**src/rtl/rc4_pkg.sv**
```systemverilog
// Shared RC4 types: KSA state encoding, S-box size and the big-endian key byte picker.
package rc4_pkg;

    localparam int S_SIZE = 256;

    typedef logic [7:0] byte_t;

    typedef enum logic [3:0] {
        IDLE,
        INIT,
        RD_I,
        WAIT_I,
        CAP_I,
        RD_J,
        WAIT_J,
        CAP_J,
        WR_I,
        WR_J,
        DONE
    } ksa_state_t;

    // key[0] lives in the most significant byte of an nbytes-wide key, right-aligned in 64 bits
    function automatic byte_t key_byte_sel(input logic [63:0] key, input int nbytes, input int idx);
        return byte_t'(key >> ((nbytes - 1 - idx) * 8));
    endfunction

endpackage

```
**src/rtl/rc4_key_sched.sv**
```systemverilog
// Latched RC4 key plus a wrapping byte index; shared between the KSA and PRGA controllers.
module rc4_key_sched
    import rc4_pkg::*;
#(
    parameter int KEY_BYTES = 3
) (
    input  logic                   clk,
    input  logic                   reset,
    input  logic                   load,
    input  logic                   advance,
    input  logic [KEY_BYTES*8-1:0] secret_key,
    output byte_t                  key_byte
);

    localparam int KW = (KEY_BYTES > 1) ? $clog2(KEY_BYTES) : 1;

    logic [KEY_BYTES*8-1:0] key_reg;
    logic [KW-1:0]          kidx_reg;

    always_ff @(posedge clk) begin
        if (reset) begin
            key_reg  <= '0;
            kidx_reg <= '0;
        end else if (load) begin
            key_reg  <= secret_key;
            kidx_reg <= '0;
        end else if (advance) begin
            kidx_reg <= (kidx_reg == KW'(KEY_BYTES - 1)) ? '0 : kidx_reg + KW'(1);
        end
    end

    assign key_byte = key_byte_sel(64'(key_reg), KEY_BYTES, 32'(kidx_reg));

endmodule

```
**src/rtl/ksa_controller.sv**
```systemverilog
// RC4 key-scheduling sequencer: fills S with the identity, then runs the 256 read/read/write/write swaps.
module ksa_controller
    import rc4_pkg::*;
#(
    parameter int KEY_BYTES = 3,
    parameter int RD_LAT    = 2
) (
    input  logic                   clk,
    input  logic                   reset,
    input  logic                   start,
    input  logic [KEY_BYTES*8-1:0] secret_key,
    output logic                   busy,
    output logic                   done,
    output logic [7:0]             mem_addr,
    output logic [7:0]             mem_data,
    output logic                   mem_wren,
    output logic                   mem_rden,
    input  logic [7:0]             mem_q
);

    localparam byte_t LAST_IDX = byte_t'(S_SIZE - 1);

    ksa_state_t state_reg, state_next;
    byte_t      i_reg, i_next;
    byte_t      j_reg, j_next;
    byte_t      si_reg, si_next;
    byte_t      sj_reg, sj_next;
    logic [1:0] wait_reg, wait_next;
    byte_t      addr_reg, addr_next;
    byte_t      data_reg, data_next;
    logic       wren_reg, wren_next;
    logic       rden_reg, rden_next;
    logic       busy_reg, busy_next;
    logic       done_reg, done_next;
    logic       key_load, key_advance;
    byte_t      key_byte;

    rc4_key_sched #(.KEY_BYTES(KEY_BYTES)) u_key_sched (
        .clk        (clk),
        .reset      (reset),
        .load       (key_load),
        .advance    (key_advance),
        .secret_key (secret_key),
        .key_byte   (key_byte)
    );

    always_ff @(posedge clk) begin
        if (reset) begin
            state_reg <= IDLE;
            i_reg     <= '0;
            j_reg     <= '0;
            si_reg    <= '0;
            sj_reg    <= '0;
            wait_reg  <= '0;
            addr_reg  <= '0;
            data_reg  <= '0;
            wren_reg  <= 1'b0;
            rden_reg  <= 1'b0;
            busy_reg  <= 1'b0;
            done_reg  <= 1'b0;
        end else begin
            state_reg <= state_next;
            i_reg     <= i_next;
            j_reg     <= j_next;
            si_reg    <= si_next;
            sj_reg    <= sj_next;
            wait_reg  <= wait_next;
            addr_reg  <= addr_next;
            data_reg  <= data_next;
            wren_reg  <= wren_next;
            rden_reg  <= rden_next;
            busy_reg  <= busy_next;
            done_reg  <= done_next;
        end
    end

    // Memory controls are computed from the current state and registered, so the port lags state by one cycle
    always_comb begin
        state_next  = state_reg;
        i_next      = i_reg;
        j_next      = j_reg;
        si_next     = si_reg;
        sj_next     = sj_reg;
        wait_next   = '0;
        addr_next   = addr_reg;
        data_next   = data_reg;
        wren_next   = 1'b0;
        rden_next   = 1'b0;
        done_next   = 1'b0;
        key_load    = 1'b0;
        key_advance = 1'b0;

        case (state_reg)
            IDLE: begin
                if (start) begin
                    key_load   = 1'b1;
                    i_next     = '0;
                    j_next     = '0;
                    state_next = INIT;
                end
            end
            INIT: begin
                wren_next = 1'b1;
                addr_next = i_reg;
                data_next = i_reg;
                i_next    = i_reg + 8'd1;
                if (i_reg == LAST_IDX) state_next = RD_I;
            end
            RD_I: begin
                rden_next  = 1'b1;
                addr_next  = i_reg;
                state_next = (RD_LAT > 1) ? WAIT_I : CAP_I;
            end
            WAIT_I: begin
                wait_next = wait_reg + 2'd1;
                if (wait_reg == 2'(RD_LAT - 2)) state_next = CAP_I;
            end
            CAP_I: begin
                si_next    = mem_q;
                j_next     = j_reg + mem_q + key_byte;
                state_next = RD_J;
            end
            RD_J: begin
                rden_next  = 1'b1;
                addr_next  = j_reg;
                state_next = (RD_LAT > 1) ? WAIT_J : CAP_J;
            end
            WAIT_J: begin
                wait_next = wait_reg + 2'd1;
                if (wait_reg == 2'(RD_LAT - 2)) state_next = CAP_J;
            end
            CAP_J: begin
                sj_next    = mem_q;
                state_next = WR_I;
            end
            WR_I: begin
                wren_next  = 1'b1;
                addr_next  = i_reg;
                data_next  = sj_reg;
                state_next = WR_J;
            end
            WR_J: begin
                // When i==j both writes carry values captured before either write, so S[i] is unchanged
                wren_next = 1'b1;
                addr_next = j_reg;
                data_next = si_reg;
                if (i_reg == LAST_IDX) begin
                    state_next = DONE;
                end else begin
                    i_next      = i_reg + 8'd1;
                    key_advance = 1'b1;
                    state_next  = RD_I;
                end
            end
            DONE: begin
                done_next  = 1'b1;
                state_next = IDLE;
            end
            default: state_next = IDLE;
        endcase

        busy_next = (state_next != IDLE);
    end

    assign busy     = busy_reg;
    assign done     = done_reg;
    assign mem_addr = addr_reg;
    assign mem_data = data_reg;
    assign mem_wren = wren_reg;
    assign mem_rden = rden_reg;

endmodule

```
**config.mk**
```make
export PLATFORM = asap7
export DESIGN_NAME = ksa_controller
export DESIGN_NICKNAME = d
export VERILOG_FILES = /design/src/rtl/rc4_pkg.sv /design/src/rtl/rc4_key_sched.sv /design/src/rtl/ksa_controller.sv
export SDC_FILE = /design/constraint.sdc
export NUM_CORES = 1
export LEC_CHECK = 0
export BUFFER_PORTS_ARGS = -buffer_cell BUFx2_ASAP7_75t_R
export CORE_ASPECT_RATIO = 0.7
export CORE_MARGIN = 1.2
export CORE_UTILIZATION = 61
export CORNER = WC
export DETAILED_ROUTE_END_ITERATION = 6
export PLACE_DENSITY = 0.84
export SYNTH_ARGS = -nofsm -noshare
export SYNTH_HDL_FRONTEND = slang
export SYNTH_SLANG_ARGS = --single-unit
```
**constraint.sdc**
```tcl
# times in ps, capacitances in fF
create_clock -name clk -period 1281 [get_ports clk]
set_input_delay 64.05 -clock clk [delete_from_list [all_inputs] [get_ports clk]]
set_output_delay 64.05 -clock clk [all_outputs]
set_load 5 [all_outputs]
```
; ---- Word level (Yosys, flattened, before mapping)
; Cells that the tools add are included.
[totals]
wordCells = 72
ff_bits = 84
inputBits = 35
out_inout_bits = 20
[classes]
shifts = 1
eq_ne = 14
n_bitwise = 1
add_sub_neg = 6
mux = 20
reduce_logical = 16
[op_table]
columns = operator, count
row1 = 8-bit one-hot mux with 3 select lines, 2
row2 = 4-bit one-hot mux with 10 select lines, 1
row3 = 8-bit one-hot mux with 2 select lines, 2
row4 = 24-bit by 32-bit >> shifter with 8-bit output, 1
row5 = 4-bit two-way mux, 5
row6 = 8-bit adder, 2
row7 = "4-bit by 3-bit equality test with 1-bit output, second input constant", 4
row8 = 8-bit two-way mux, 2
row9 = "4-bit equality test, second input constant", 3
row10 = 2-bit OR reduction, 5
row11 = "8-bit by 1-bit adder with 8-bit output, second input constant", 1
row12 = "4-bit by 2-bit equality test with 1-bit output, second input constant", 2
row13 = "8-bit equality test, second input constant", 1
row14 = 1-bit two-way mux, 7
row15 = 3-bit nonzero test, 2
row16 = 3-bit OR reduction, 2
row17 = "2-bit by 1-bit adder with 2-bit output, second input constant", 2
row18 = "4-bit by 1-bit equality test with 1-bit output, second input constant", 1
row19 = 4-bit logical NOT, 1
row20 = "2-bit != test, second input constant", 2
row21 = 2-bit nonzero test, 2
row22 = 4-bit nonzero test, 1
row23 = 3-bit AND reduction, 1
row24 = "2-bit by 2-bit subtractor with 3-bit output, first input constant", 1
row25 = 5 further kinds, 5

; ---- Depth between registers and ports, before layout
; Gate-level depths: netlist (run 1).
[depth]
depth_word = 4
depth_mapped = 14
ltp_nobuf = 13

; ---- Cells and area by module
; From an unflattened synthesis (run 1), not the netlist that was laid out.
[hier_totals]
cells_unflattened = 544
area_unflattened_um2 = 69.240
[by_module_without_submodules]
columns = module, cells_per_inst, instances, seq_area_each_um2, area_per_inst_um2
row1 = ksa_controller, 387, 1, 16.913, 49.339
row2 = rc4_key_sched, 157, 1, 7.582, 19.902

; ---- Least setup slack after synthesis (run 1)
; Ideal clock, no wire load.
[synth_path]
path_kind = register -> register
startpoint = reg u_key_sched.kidx_reg[1]
endpoint = reg j_reg[5]
required_ps = 1252.8
setup_ps = 28.2
stages_incl_launch_ff = 14
slack_ps = 563.6
n_path_buf = 1
arrival_ps = 689.2
synth_period_minus_slack_ps = 717.4
cell_sequence = DFFHQNx1 BUFx2 NAND2x1 OA211x2 AO21x1 FAx1 NOR2x1 FAx1 MAJx2 AO21x1 OA21x2 XNOR2x2 OAI22x1 AND2x2
[synth_via]
elab_chain_cells = 4
[synth_lines]
columns = element, line_no
row1 = from (decl), rc4_key_sched.sv:18  ; logic [KW-1:0] kidx_reg;
row2 = from (signal assigned), rc4_key_sched.sv:28  ; kidx_reg <= (kidx_reg == KW'(KEY_BYTES - 1)) ? '0 : kidx_reg + KW'(1);
row3 = 2-bit by 2-bit subtractor with 3-bit output, rc4_pkg.sv:24  ; return byte_t'(key >> ((nbytes - 1 - idx) * 8));
row4 = 24-bit by 32-bit >> shifter with 8-bit output, rc4_pkg.sv:24
row5 = 8-bit adder, ksa_controller.sv:120  ; j_next = j_reg + mem_q + key_byte;
row6 = 8-bit one-hot mux with 2 select lines, ksa_controller.sv:93  ; case (state_reg)
row7 = to (signal assigned), ksa_controller.sv:64  ; j_reg <= j_next;
row8 = to (decl), ksa_controller.sv:25  ; byte_t j_reg, j_next;
; Every way passes these cells.
; A chain may end at the register's enable or synchronous reset.

; ---- Final worst setup path (run 1)
; Same ends and word-level chain as after synthesis.

==> results.py, run 1 <==
metrics = {
    "floorplan": {
        "dieArea_um2": 165.9,
        "row_count": 31,
        "die_h_um": 11.14,
        "core_area_um2": 104.0,
        "start_util": 0.6407,
        "ios": 55,
        "die_w_um": 14.89,
    },
    "critical_path": {
        "reg2regPathDepth": 12,
        "startpoint": "u_key_sched.kidx_reg[1]$_SDFFE_PP0P_",
        "slowest_delay_ps": 186,
        "critPathArrivalTime_ps": 874,
        "start_kind": "flop",
        "worst-path-stages": 12,
        "reg2reg_slack_ps": 479,
        "cp_cell_sequence": "NAND2x1 -> OA211x2 -> AO21x1 -> FAx1 -> INVx1 -> FAx1 -> MAJx2 -> AO21x1 -> OA21x2 -> XNOR2x2 -> OAI22x1 -> AND2x2",
        "crit_required_ps": 1353,
        "critical_path.top_delay_family": "adder cells",
        "r2r-end": "j_reg[5]$_SDFFE_PP0P_",
        "end_kind": "flop",
        "cp_max_fo": 23,
        "path_buf_inv": 1,
        "reg2reg_from": "u_key_sched.kidx_reg[1]$_SDFFE_PP0P_",
        "cpMaxStageDelayCell": "DFFHQNx1",
        "critPathKind": "flop to flop",
    },
    "cells_and_area": {
        "instances_no_fill": 584,
        "antennaDiodeCount": 0,
        "drive_above_1_share": 0.4080,
        "nNetsFinal": 563,
        "area_delta_synth_final_pct": 3.657,
        "largest_reg_flops": 24,
    },
    "timing": {
        "hold_violations": 0,
        "max_freq_mhz": 1246,
        "report.final.setup_viol": 0,
        "finalSetupTns_ps": 0,
        "period_share": 0.6264,
        "rsz0062_at_grt": "no",
        "hold_slack_ps": 16.94,
        "worst_slack_ps": 478.6,
        "slew_headroom": 0.2073,
        "tightest_slew_ps": 253.7,
        "period_needed_ps": 802.4,
        "slew_viol_final": 0,
        "clock_skew_ps": 5.994,
    },
    "logic_synthesis": {
        "yosysSeqAreaShare": 0.3678,
        "syn_nets": 567,
        "ys_warn_count": 1,
        "yosysMostFrequentCell": "DFFHQNx1",
        "synthXorXnorAreaFrac": 0.03875,
        "synth-compound-area-share": 0.2616,
        "synth_area_leaders": "DFFHQNx1 (37%), OA211x2 (11%), BUFx2 (7.4%), NAND2x1 (6.3%), AO21x1 (3.8%)",
        "synth_comb_area_leader": "compound AO/OA/AOI/OAI gates",
        "netlist.area_leader.share": 0.3678,
        "post_synth_num_cell_types": 36,
        "synth-adder-area-share": 0.02649,
        "syn-mean-instance-area_um2": 0.1271,
        "yosys.area_share.simple": 0.1905,
        "ys.flop_type": "DFFHQNx1",
        "syn_inst": 524,
        "ys_seq_elements": 84,
        "synthesis.area_um2": 66.60,
        "synth-async-reset-ratio": 0,
        "yosys.area.top_type": "DFFHQNx1",
        "synthTopCellsByCount": "DFFHQNx1 (84), BUFx2 (68), OA211x2 (60)",
    },
    "grt": {
        "grt_pass1_vias": 4040,
        "grt_max_degree": 54,
        "grt_first_pass_wirelength_mm": 1.908,
        "grtUsageTotal": 0.08873,
        "grt-ovfl-total": 0,
    },
    "clock_network": {
        "clock_sinks": 84,
        "h-tree-depth": 3,
        "cts_post_setup_buffers_inserted": 0,
        "hold_buffers": 0,
        "cts_buffers": 9,
        "ctsResizeCount": 0,
        "clockRootBuffer": "BUFx4",
        "clock_latency_ps": 92,
        "clk_pin_slew_ps": 36,
        "cts_buffer_depth": 2,
        "cts_tree": "done",
    },
    "worst_hold_path": {
        "holdPathEnd": "u_key_sched.key_reg[14]$_SDFFE_PP0P_",
        "min_path_cells": 2,
        "hp-start": "secret_key[14]",
        "hold_path.class": "primary input to flop",
    },
    "placement": {
        "dpl.hpwl_um": 881.6,
        "port_buffers": 54,
        "place_ws_ps": 477.5,
        "place.gp.congestion": 0.5544,
        "place_inst": 571,
    },
    "detailed_routing": {
        "routed_wl_mm": 1.179,
        "post_drt_wl_per_cell_um": 2.019,
        "post-route-drc-count": 0,
        "dr.pass1.iters": 4,
        "vias_per_cell": 7.423,
        "drt_iter0_markers": 133,
        "antenna_left": 0,
        "vias": 4335,
    },
    "power": {
        "total_power_uw": 128.2,
        "p_per_area_nw_per_um2": 1857,
        "peakVddDrop_mv": 0.6554,
        "p_leak_uw": 0.8517,
    },
    "job": {
        "drv_cap": 0,
    },
    "status": {
        "status": "finished clean",
    },
}
==> where the power goes <==
group	switching [uW]	total [uW]	leakage, uW	internal (uW)
combinational	10.7	22.6	0.598	11.3
sequential	1.86	65.9	0.221	63.8
clock	18.9	39.7	0.0328	20.8
==> cell usage in the layout, fill, tap and decap left out, drive strengths merged <==
| cell type | n |
|---|---|
| DFFHQN | 84 |
| BUF | 70 |
| OA211 | 60 |
| INV | 53 |
| NAND2 | 48 |
| NOR2 | 29 |
| AO21 | 29 |
| OA21 | 24 |
| AND2 | 17 |
| OR3 | 14 |
| XNOR2 | 12 |
| OR2 | 11 |
| AND3 | 10 |
| AOI211 | 9 |
| OA22 | 9 |
| FA | 8 |
| OAI22 | 7 |
| OR4 | 6 |
| XOR2 | 4 |
| AND4 | 4 |
| AOI21 | 3 |
| OAI21 | 3 |
| AO221 | 2 |
| OR5 | 1 |
| AO211 | 1 |
| MAJ | 1 |
| AO22 | 1 |
| OA222 | 1 |
| NAND3 | 1 |
==> cell families after synthesis <==
group,after synthesis
AND/OR/NAND/NOR,141
flip-flops,84
buffers and inverters,125
AO/OA/AOI/OAI,149
adder cells (fa/ha/maj),9
XOR/XNOR,16
==> worst max path at each step <==
stage | slack, ps | end
after floorplan | 564 | j_reg[5]$_SDFFE_PP0P_
after global placement | 503 | j_reg[5]$_SDFFE_PP0P_
after detailed placement | 478 | j_reg[5]$_SDFFE_PP0P_
after CTS | 475 | j_reg[5]$_SDFFE_PP0P_
after global routing | 444 | j_reg[5]$_SDFFE_PP0P_
final | 479 | j_reg[5]$_SDFFE_PP0P_
==> metrics by stage <==
stage                       util  area, um2
after global routing      0.6641      69.04
final                     0.6641      69.04
after global placement    0.6468      67.24
after detailed placement  0.6468      67.24
after CTS                 0.6641      69.04
after floorplan                -      66.60
==> layout make-up <==
class | instances | area (um2)
Fill cell | 530 | 34.92
Multi-Input combinational cell | 315 | 34.45
Sequential cell | 84 | 24.49
Timing Repair Buffer | 57 | 4.155
Inverter | 53 | 2.333
Tap cell | 62 | 1.808
Clock buffer | 13 | 1.793
==> metal layers <==
layer | vias to the layer above | routed length (um) | track usage
M3 | 284 | 514 | 0.1542
M1 | 1713 | - | -
M2 | 2290 | 481 | 0.2173
M5 | 2 | 39 | 0.02666
M7 | - | 0 | 0
M4 | 46 | 142 | 0.03653
M6 | 0 | 2 | 0
Power figures use the tool's default switching activity.
==> run 2, diff against run 1 <==
Settings changed: ABC_AREA set to 1, CORE_UTILIZATION 61 to 54, PLACE_DENSITY 0.84 to 0.79.
Clock period 1281 ps to 640 ps, I/O delays scaled along.
==> run 2 against run 1 <==
  * Register-to-register slack lost 470 ps
  * Hold slack lost 13 ps
  * Count of clock-buffer cells in the layout grew 3
  * Combinational power is 130% higher
  * Setup slack got worse by 470 ps
  * Design area is 13% higher
  * Via count up 14%
  * Sequential share of layout area fell by 4.0 points
  * Non-clock buffer count rose by 65
  * Fmax rose by 27%
  * Clock power increased by 140%
  * Largest cell class unchanged
==> results.py, run 2 <==
metrics = {
    "status": {
        "status": "finished clean",
    },
    "detailed_routing": {
        "dr_wl_m3_um": 644,
        "dr_wl_m4_um": 166,
        "antenna_left": 0,
        "wl_m2_um": 560,
        "vias_per_cell": 6.992,
        "dr.pass1.iters": 4,
        "post_drt_wl_per_cell_um": 2.000,
        "post-route-drc-count": 0,
        "routed_wl_mm": 1.414,
        "vias": 4943,
        "drt_iter0_markers": 122,
    },
    "clock_network": {
        "cts_buffer_depth": 2,
        "cts_buffers": 9,
        "clock_latency_ps": 94,
        "h-tree-depth": 3,
        "clock_sinks": 84,
        "clk_pin_slew_ps": 40,
        "cts_tree": "done",
        "clockRootBuffer": "BUFx4",
    },
    "cells_and_area": {
        "final_common_cell": "BUFx2",
        "antennaDiodeCount": 0,
        "largest_reg_flops": 24,
        "area_delta_synth_final_pct": 16.40,
        "instances_no_fill": 707,
        "final_cell_area_um2": 77.81,
        "drive_above_1_share": 0.4415,
        "nNetsFinal": 679,
        "final_cell_mix": "BUFx2 (116), INVx1 (84), DFFHQNx1 (83)",
        "num-fill-cells": 556,
    },
    "critical_path": {
        "r2r-end": "j_reg[5]$_SDFFE_PP0P_",
        "crit_required_ps": 709,
        "end_kind": "flop",
        "path_buf_inv": 4,
        "reg2regPathDepth": 13,
        "critPathKind": "flop to flop",
        "worst-path-stages": 13,
        "crit_end": "j_reg[5]$_SDFFE_PP0P_",
        "crit_top_cell": "INVx1",
        "slowest_delay_ps": 102,
        "start_kind": "flop",
        "reg2reg_slack_ps": 10,
        "critPathArrivalTime_ps": 699,
        "cp_cell_sequence": "INVx2 -> NOR2x1 -> AO221x1 -> FAx1 -> INVx1 -> NAND2x1 -> INVx1 -> FAx1 -> INVx1 -> AO21x1 -> XNOR2x2 -> NAND2x1 -> AOI21x1",
        "cp_max_fo": 6,
        "cpMaxStageDelayCell": "DFFHQNx1",
        "startpoint": "u_key_sched.kidx_reg[1]$_SDFFE_PP0P_",
        "critical_path.top_delay_family": "adder cells",
        "reg2reg_from": "u_key_sched.kidx_reg[1]$_SDFFE_PP0P_",
    },
    "floorplan": {
        "row_count": 33,
        "die_w_um": 15.70,
        "start_util": 0.5671,
        "core_area_um2": 117.9,
        "ios": 55,
        "dieArea_um2": 183.8,
        "die_h_um": 11.71,
    },
    "timing": {
        "report.final.setup_viol": 0,
        "period_needed_ps": 630.4,
        "slew_headroom": 0.1779,
        "slew_viol_final": 0,
        "period_share": 0.9850,
        "max_freq_mhz": 1586,
        "tightest_slew_ps": 263.1,
        "clock_skew_ps": 6.505,
        "hold_violations": 0,
    },
    "logic_synthesis": {
        "syn-mean-instance-area_um2": 0.1254,
        "synth_area_leaders": "DFFHQNx1 (37%), OA21x2 (12%), INVx1 (5.6%), NOR2x1 (4.6%), AOI21x1 (4.5%)",
        "yosysSeqAreaShare": 0.3664,
        "synthTopCellsByCount": "INVx1 (86), DFFHQNx1 (84), OA21x2 (81)",
        "netlist.area_leader.share": 0.3664,
        "synth-async-reset-ratio": 0,
        "syn_nets": 576,
        "yosysMostFrequentCell": "INVx1",
        "yosys.area.top_type": "DFFHQNx1",
        "synthesis.area_um2": 66.85,
        "syn_inst": 533,
        "ys.flop_type": "DFFHQNx1",
        "ys_seq_elements": 84,
        "ys_warn_count": 1,
        "post_synth_num_cell_types": 36,
    },
    "power": {
        "p_leak_uw": 0.9863,
        "p_per_area_nw_per_um2": 3576,
        "peakVddDrop_mv": 1.329,
    },
    "placement": {
        "place.gp.congestion": 0.5751,
        "place_area_um2": 70.84,
        "place_inst": 630,
        "dpl.hpwl_mm": 1.028,
        "port_buffers": 54,
    },
    "grt": {
        "grt_first_pass_wirelength_mm": 2.234,
        "grtUsageTotal": 0.09458,
        "grt_pass1_vias": 4584,
        "grt-ovfl-total": 0,
        "grt_max_degree": 35,
    },
    "worst_hold_path": {
        "hold_path.class": "primary input to flop",
    },
    "job": {
        "drv_cap": 0,
    },
}
run 2: final cells by class:
type	instances	area, um2	share of cell area
Multi-Input combinational cell	324	35.68	0.4585
Sequential cell	84	24.51	0.3150
Timing Repair Buffer	122	9.040	0.1162
Inverter	95	4.345	0.05584
Clock buffer	16	2.318	0.02979
Tap cell	66	1.925	0.02473
run 2: through the flow:
stage / total power [uW] / setup TNS [ps] / hold slack (ps) / setup slack, ps / utilization
after floorplan: 174.4 / 0 / 45.06 / 6.972 / -
after global placement: 180.8 / 0 / 74.66 / 29.66 / 0.6010
after detailed placement: 181.3 / 0 / 74.71 / 3.575 / 0.6010
after CTS: 276.5 / 0 / 1.203 / 10.14 / 0.6510
after global routing: 284.8 / -18.34 / 3.283 / -9.179 / 0.6601
final: 278.3 / 0 / 4.075 / 9.609 / 0.6601
run 2: repair_timing:
item / in CTS / in global routing
pin swaps: 1 / 5
hold buffers: 48 / 2
setup endpoints to repair: 1 / 3
gates resized for setup: 0 / 6
setup buffers: 1 / 10
hold endpoints to repair: 30 / 2
run 2: power breakdown:
| part | internal [uW] | switching [uW] | total (uW) |
|---|---|---|---|
| combinational | 25.0 | 27.0 | 52.7 |
| clock | 54.0 | 41.6 | 95.6 |
| sequential | 127 | 2.43 | 130 |
| total | 206 | 71.0 | 278 |
run 2: metal layers:
metal / GRT usage / up-vias / share of wire
M7: 0 / - / 0
M6: 0 / 0 / 0
M5: 0.02221 / 0 / 0.030
M4: 0.02804 / 51 / 0.12
M3: 0.1747 / 323 / 0.46
M2: 0.2362 / 2644 / 0.40
M1: - / 1925 / -
run 2: cells by family after synthesis:
logic type	after synthesis	share of synthesized area
adder cells (fa/ha/maj)	8	0.02443
AO/OA/AOI/OAI	179	0.2975
buffers and inverters	125	0.1016
flip-flops	84	0.3664
AND/OR/NAND/NOR	126	0.1836
XOR/XNOR	11	0.02639
run 2: how the worst min path moves through the flow:
stage                         startpoint                                   end  slack [ps]  cells past startpoint
after floorplan                    reset                 i_reg[6]$_SDFFE_PP0P_          45                      2
after global placement    secret_key[17]  u_key_sched.key_reg[17]$_SDFFE_PP0P_          75                      2
after detailed placement  secret_key[21]  u_key_sched.key_reg[21]$_SDFFE_PP0P_          75                      2
after CTS                       mem_q[1]                sj_reg[1]$_SDFFE_PP0P_           1                      4
after global routing       secret_key[0]   u_key_sched.key_reg[0]$_SDFFE_PP0P_           3                      3
final                           mem_q[2]                sj_reg[2]$_SDFFE_PP0P_           4                      4
run 2: worst reg2reg max path: cells and delay by family (launching register included):
| kind | cells | stage delay, ps |
|---|---|---|
| AO/OA/AOI/OAI | 3 | 118 |
| XOR/XNOR | 1 | 44 |
| adder cells (fa/ha/maj) | 2 | 136 |
| buffers and inverters | 4 | 117 |
| flip-flops | 1 | 102 |
| AND/OR/NAND/NOR | 3 | 88 |
==> run 3, diff against run 2 <==
Settings changed: SETUP_SLACK_MARGIN set to 30.0.
==> run 3 against run 2 <==
  * Sequential share of layout area is 0.35 points lower
  * Clock skew is 0.39 ps higher
  * Non-clock buffer count is 10 higher
==> results.py, run 3 (synthesis gave the netlist of run 2 again) <==
metrics = {
    "power": {
        "switching_share": 0.2733,
        "p_leak_uw": 0.9994,
        "p_per_area_nw_per_um2": 3494,
        "p_int_uw": 198.8,
        "p_switching_uw": 75.13,
        "clockPowerShare": 0.332,
        "power_frac_comb": 0.196,
        "p_seq_frac": 0.472,
        "peakVddDrop_mv": 1.097,
    },
    "detailed_routing": {
        "dr.pass1.iters": 4,
        "wl_m2_um": 561,
        "antenna_left": 0,
        "dr_wl_m4_um": 157,
        "post-route-drc-count": 0,
        "dr_wl_m3_um": 612,
        "drt_iter0_markers": 112,
        "routed_wl_mm": 1.373,
        "post_drt_wl_per_cell_um": 1.915,
        "vias": 4909,
        "highest_layer": "M6",
        "vias_per_cell": 6.847,
    },
    "timing": {
        "hold_violations": 0,
        "slew_headroom": 0.1559,
        "period_needed_ps": 593.5,
        "slew_viol_final": 0,
        "report.final.setup_viol": 0,
        "max_freq_mhz": 1685,
        "finalSetupTns_ps": 0,
        "tightest_slew_ps": 270.1,
        "clock_skew_ps": 6.895,
        "rsz0062_at_grt": "yes",
        "period_share": 0.9273,
    },
    "placement": {
        "place_area_um2": 71.00,
        "dpl.hpwl_mm": 1.010,
        "port_buffers": 54,
        "place.gp.congestion": 0.5680,
    },
    "cells_and_area": {
        "drive_above_1_share": 0.4547,
        "final_common_cell": "BUFx2",
        "final_cell_mix": "BUFx2 (122), DFFHQNx1 (83), INVx1 (82)",
        "largest_reg_flops": 24,
        "final_cell_area_um2": 78.69,
        "num-fill-cells": 608,
        "area_delta_synth_final_pct": 17.71,
        "nNetsFinal": 689,
        "antennaDiodeCount": 0,
    },
    "floorplan": {
        "ios": 55,
        "core_area_um2": 117.9,
        "start_util": 0.5671,
        "row_count": 33,
        "dieArea_um2": 183.8,
        "die_w_um": 15.70,
        "die_h_um": 11.71,
    },
    "clock_network": {
        "cts_buffer_depth": 2,
        "cts_tree": "done",
        "h-tree-depth": 3,
        "cts_buffers": 9,
        "clockRootBuffer": "BUFx4",
        "clock_sinks": 84,
        "clock_latency_ps": 96,
        "clk_pin_slew_ps": 42,
    },
    "critical_path": {
        "crit_required_ps": 711,
        "critPathArrivalTime_ps": 664,
        "end_kind": "flop",
        "cp_cell_sequence": "BUFx3 -> BUFx2 -> OR3x1 -> OA21x2 -> OA21x2 -> FAx1 -> BUFx3 -> XOR2x2 -> NOR2x2 -> NAND2x1 -> OAI21x1 -> INVx1 -> NAND2x1 -> NAND2x1 -> AOI21x1",
        "start_kind": "flop",
        "critPathKind": "flop to flop",
        "slowest_delay_ps": 93,
        "cpMaxStageDelayCell": "DFFHQNx1",
        "cp_max_fo": 4,
        "crit_top_cell": "NAND2x1",
    },
    "grt": {
        "grt-ovfl-total": 0,
        "grt_max_degree": 27,
        "grtUsageTotal": 0.09119,
        "grt_first_pass_wirelength_mm": 2.174,
        "grt_pass1_vias": 4612,
    },
    "job": {
        "drv_cap": 0,
    },
    "worst_hold_path": {
        "hold_path.class": "primary input to flop",
    },
    "status": {
        "status": "finished clean",
    },
}
run 3: path summary, 6_finish.rpt:
check,start,to,slack [ps],cells past startpoint
worst max register to register,u_key_sched.kidx_reg[1]$_SDFFE_PP0P_,j_reg[7]$_SDFFE_PP0P_,47,15
worst min-delay path,secret_key[0],u_key_sched.key_reg[0]$_SDFFE_PP0P_,7,3
worst max-delay path,u_key_sched.kidx_reg[1]$_SDFFE_PP0P_,j_reg[7]$_SDFFE_PP0P_,47,15
worst min register to register,si_reg[3]$_SDFFE_PP0P_,si_reg[3]$_SDFFE_PP0P_,79,1
run 3: timing repair:
action	in CTS	in global routing
pin swaps	3	8
endpoints found under the hold margin	34	1
hold buffers	51	1
setup buffers	7	10
gates resized for setup	1	5
endpoints found under the setup margin	3	4
run 3: cell type report:
type / count / area, um2 / area share
clock buffer: 12 / 1.764 / 0.02242
multi-input combinational: 324 / 35.74 / 0.4541
inverter: 95 / 4.374 / 0.05559
clock inverter: 4 / 0.6124 / 0.007782
sequential: 84 / 24.51 / 0.3115
timing repair buffer: 132 / 9.769 / 0.1241
tap: 66 / 1.925 / 0.02446
run 3: power by group through the flow:
| stage | Sequential (uW) | Clock [uW] | Combinational (uW) |
|---|---|---|---|
| 4_1_cts | 130 | 92.0 | 51.6 |
| 2_1_floorplan | 134 | 0 | 40.2 |
| 3_3_place_gp | 135 | 0 | 46.1 |
| 3_5_place_dp | 135 | 0 | 46.4 |
| 6_report | 130 | 91.3 | 53.8 |
| 5_1_grt | 130 | 95.6 | 56.4 |
run 3: through the flow:
stage	util	setup WS (ps)	cells	total power (uW)	hold slack, ps
detailed placement	0.6024	11.32	632	181.4	74.78
CTS	0.6589	26.23	706	273.3	4.586
floorplan	-	14.03	533	174.4	45.06
global route	0.6675	24.58	717	282.0	0.5804
finish	0.6675	46.54	717	274.9	6.905
global placement	0.6024	27.54	632	181.0	74.68
run 3: per-layer routing:
metal | up-vias | global-route usage
M6 | 0 | 0
M7 | - | 0
M5 | 4 | 0.02176
M1 | 1945 | -
M2 | 2591 | 0.2306
M3 | 322 | 0.1631
M4 | 47 | 0.03018
run 3: critical path: cells and delay by family, from the launching register on:
family                   cells  cell delay [ps]
XOR/XNOR                     1               48
AO/OA/AOI/OAI                4              100
AND/OR/NAND/NOR              5              124
flip-flops                   1               93
adder cells (fa/ha/maj)      1               67
buffers and inverters        4              137
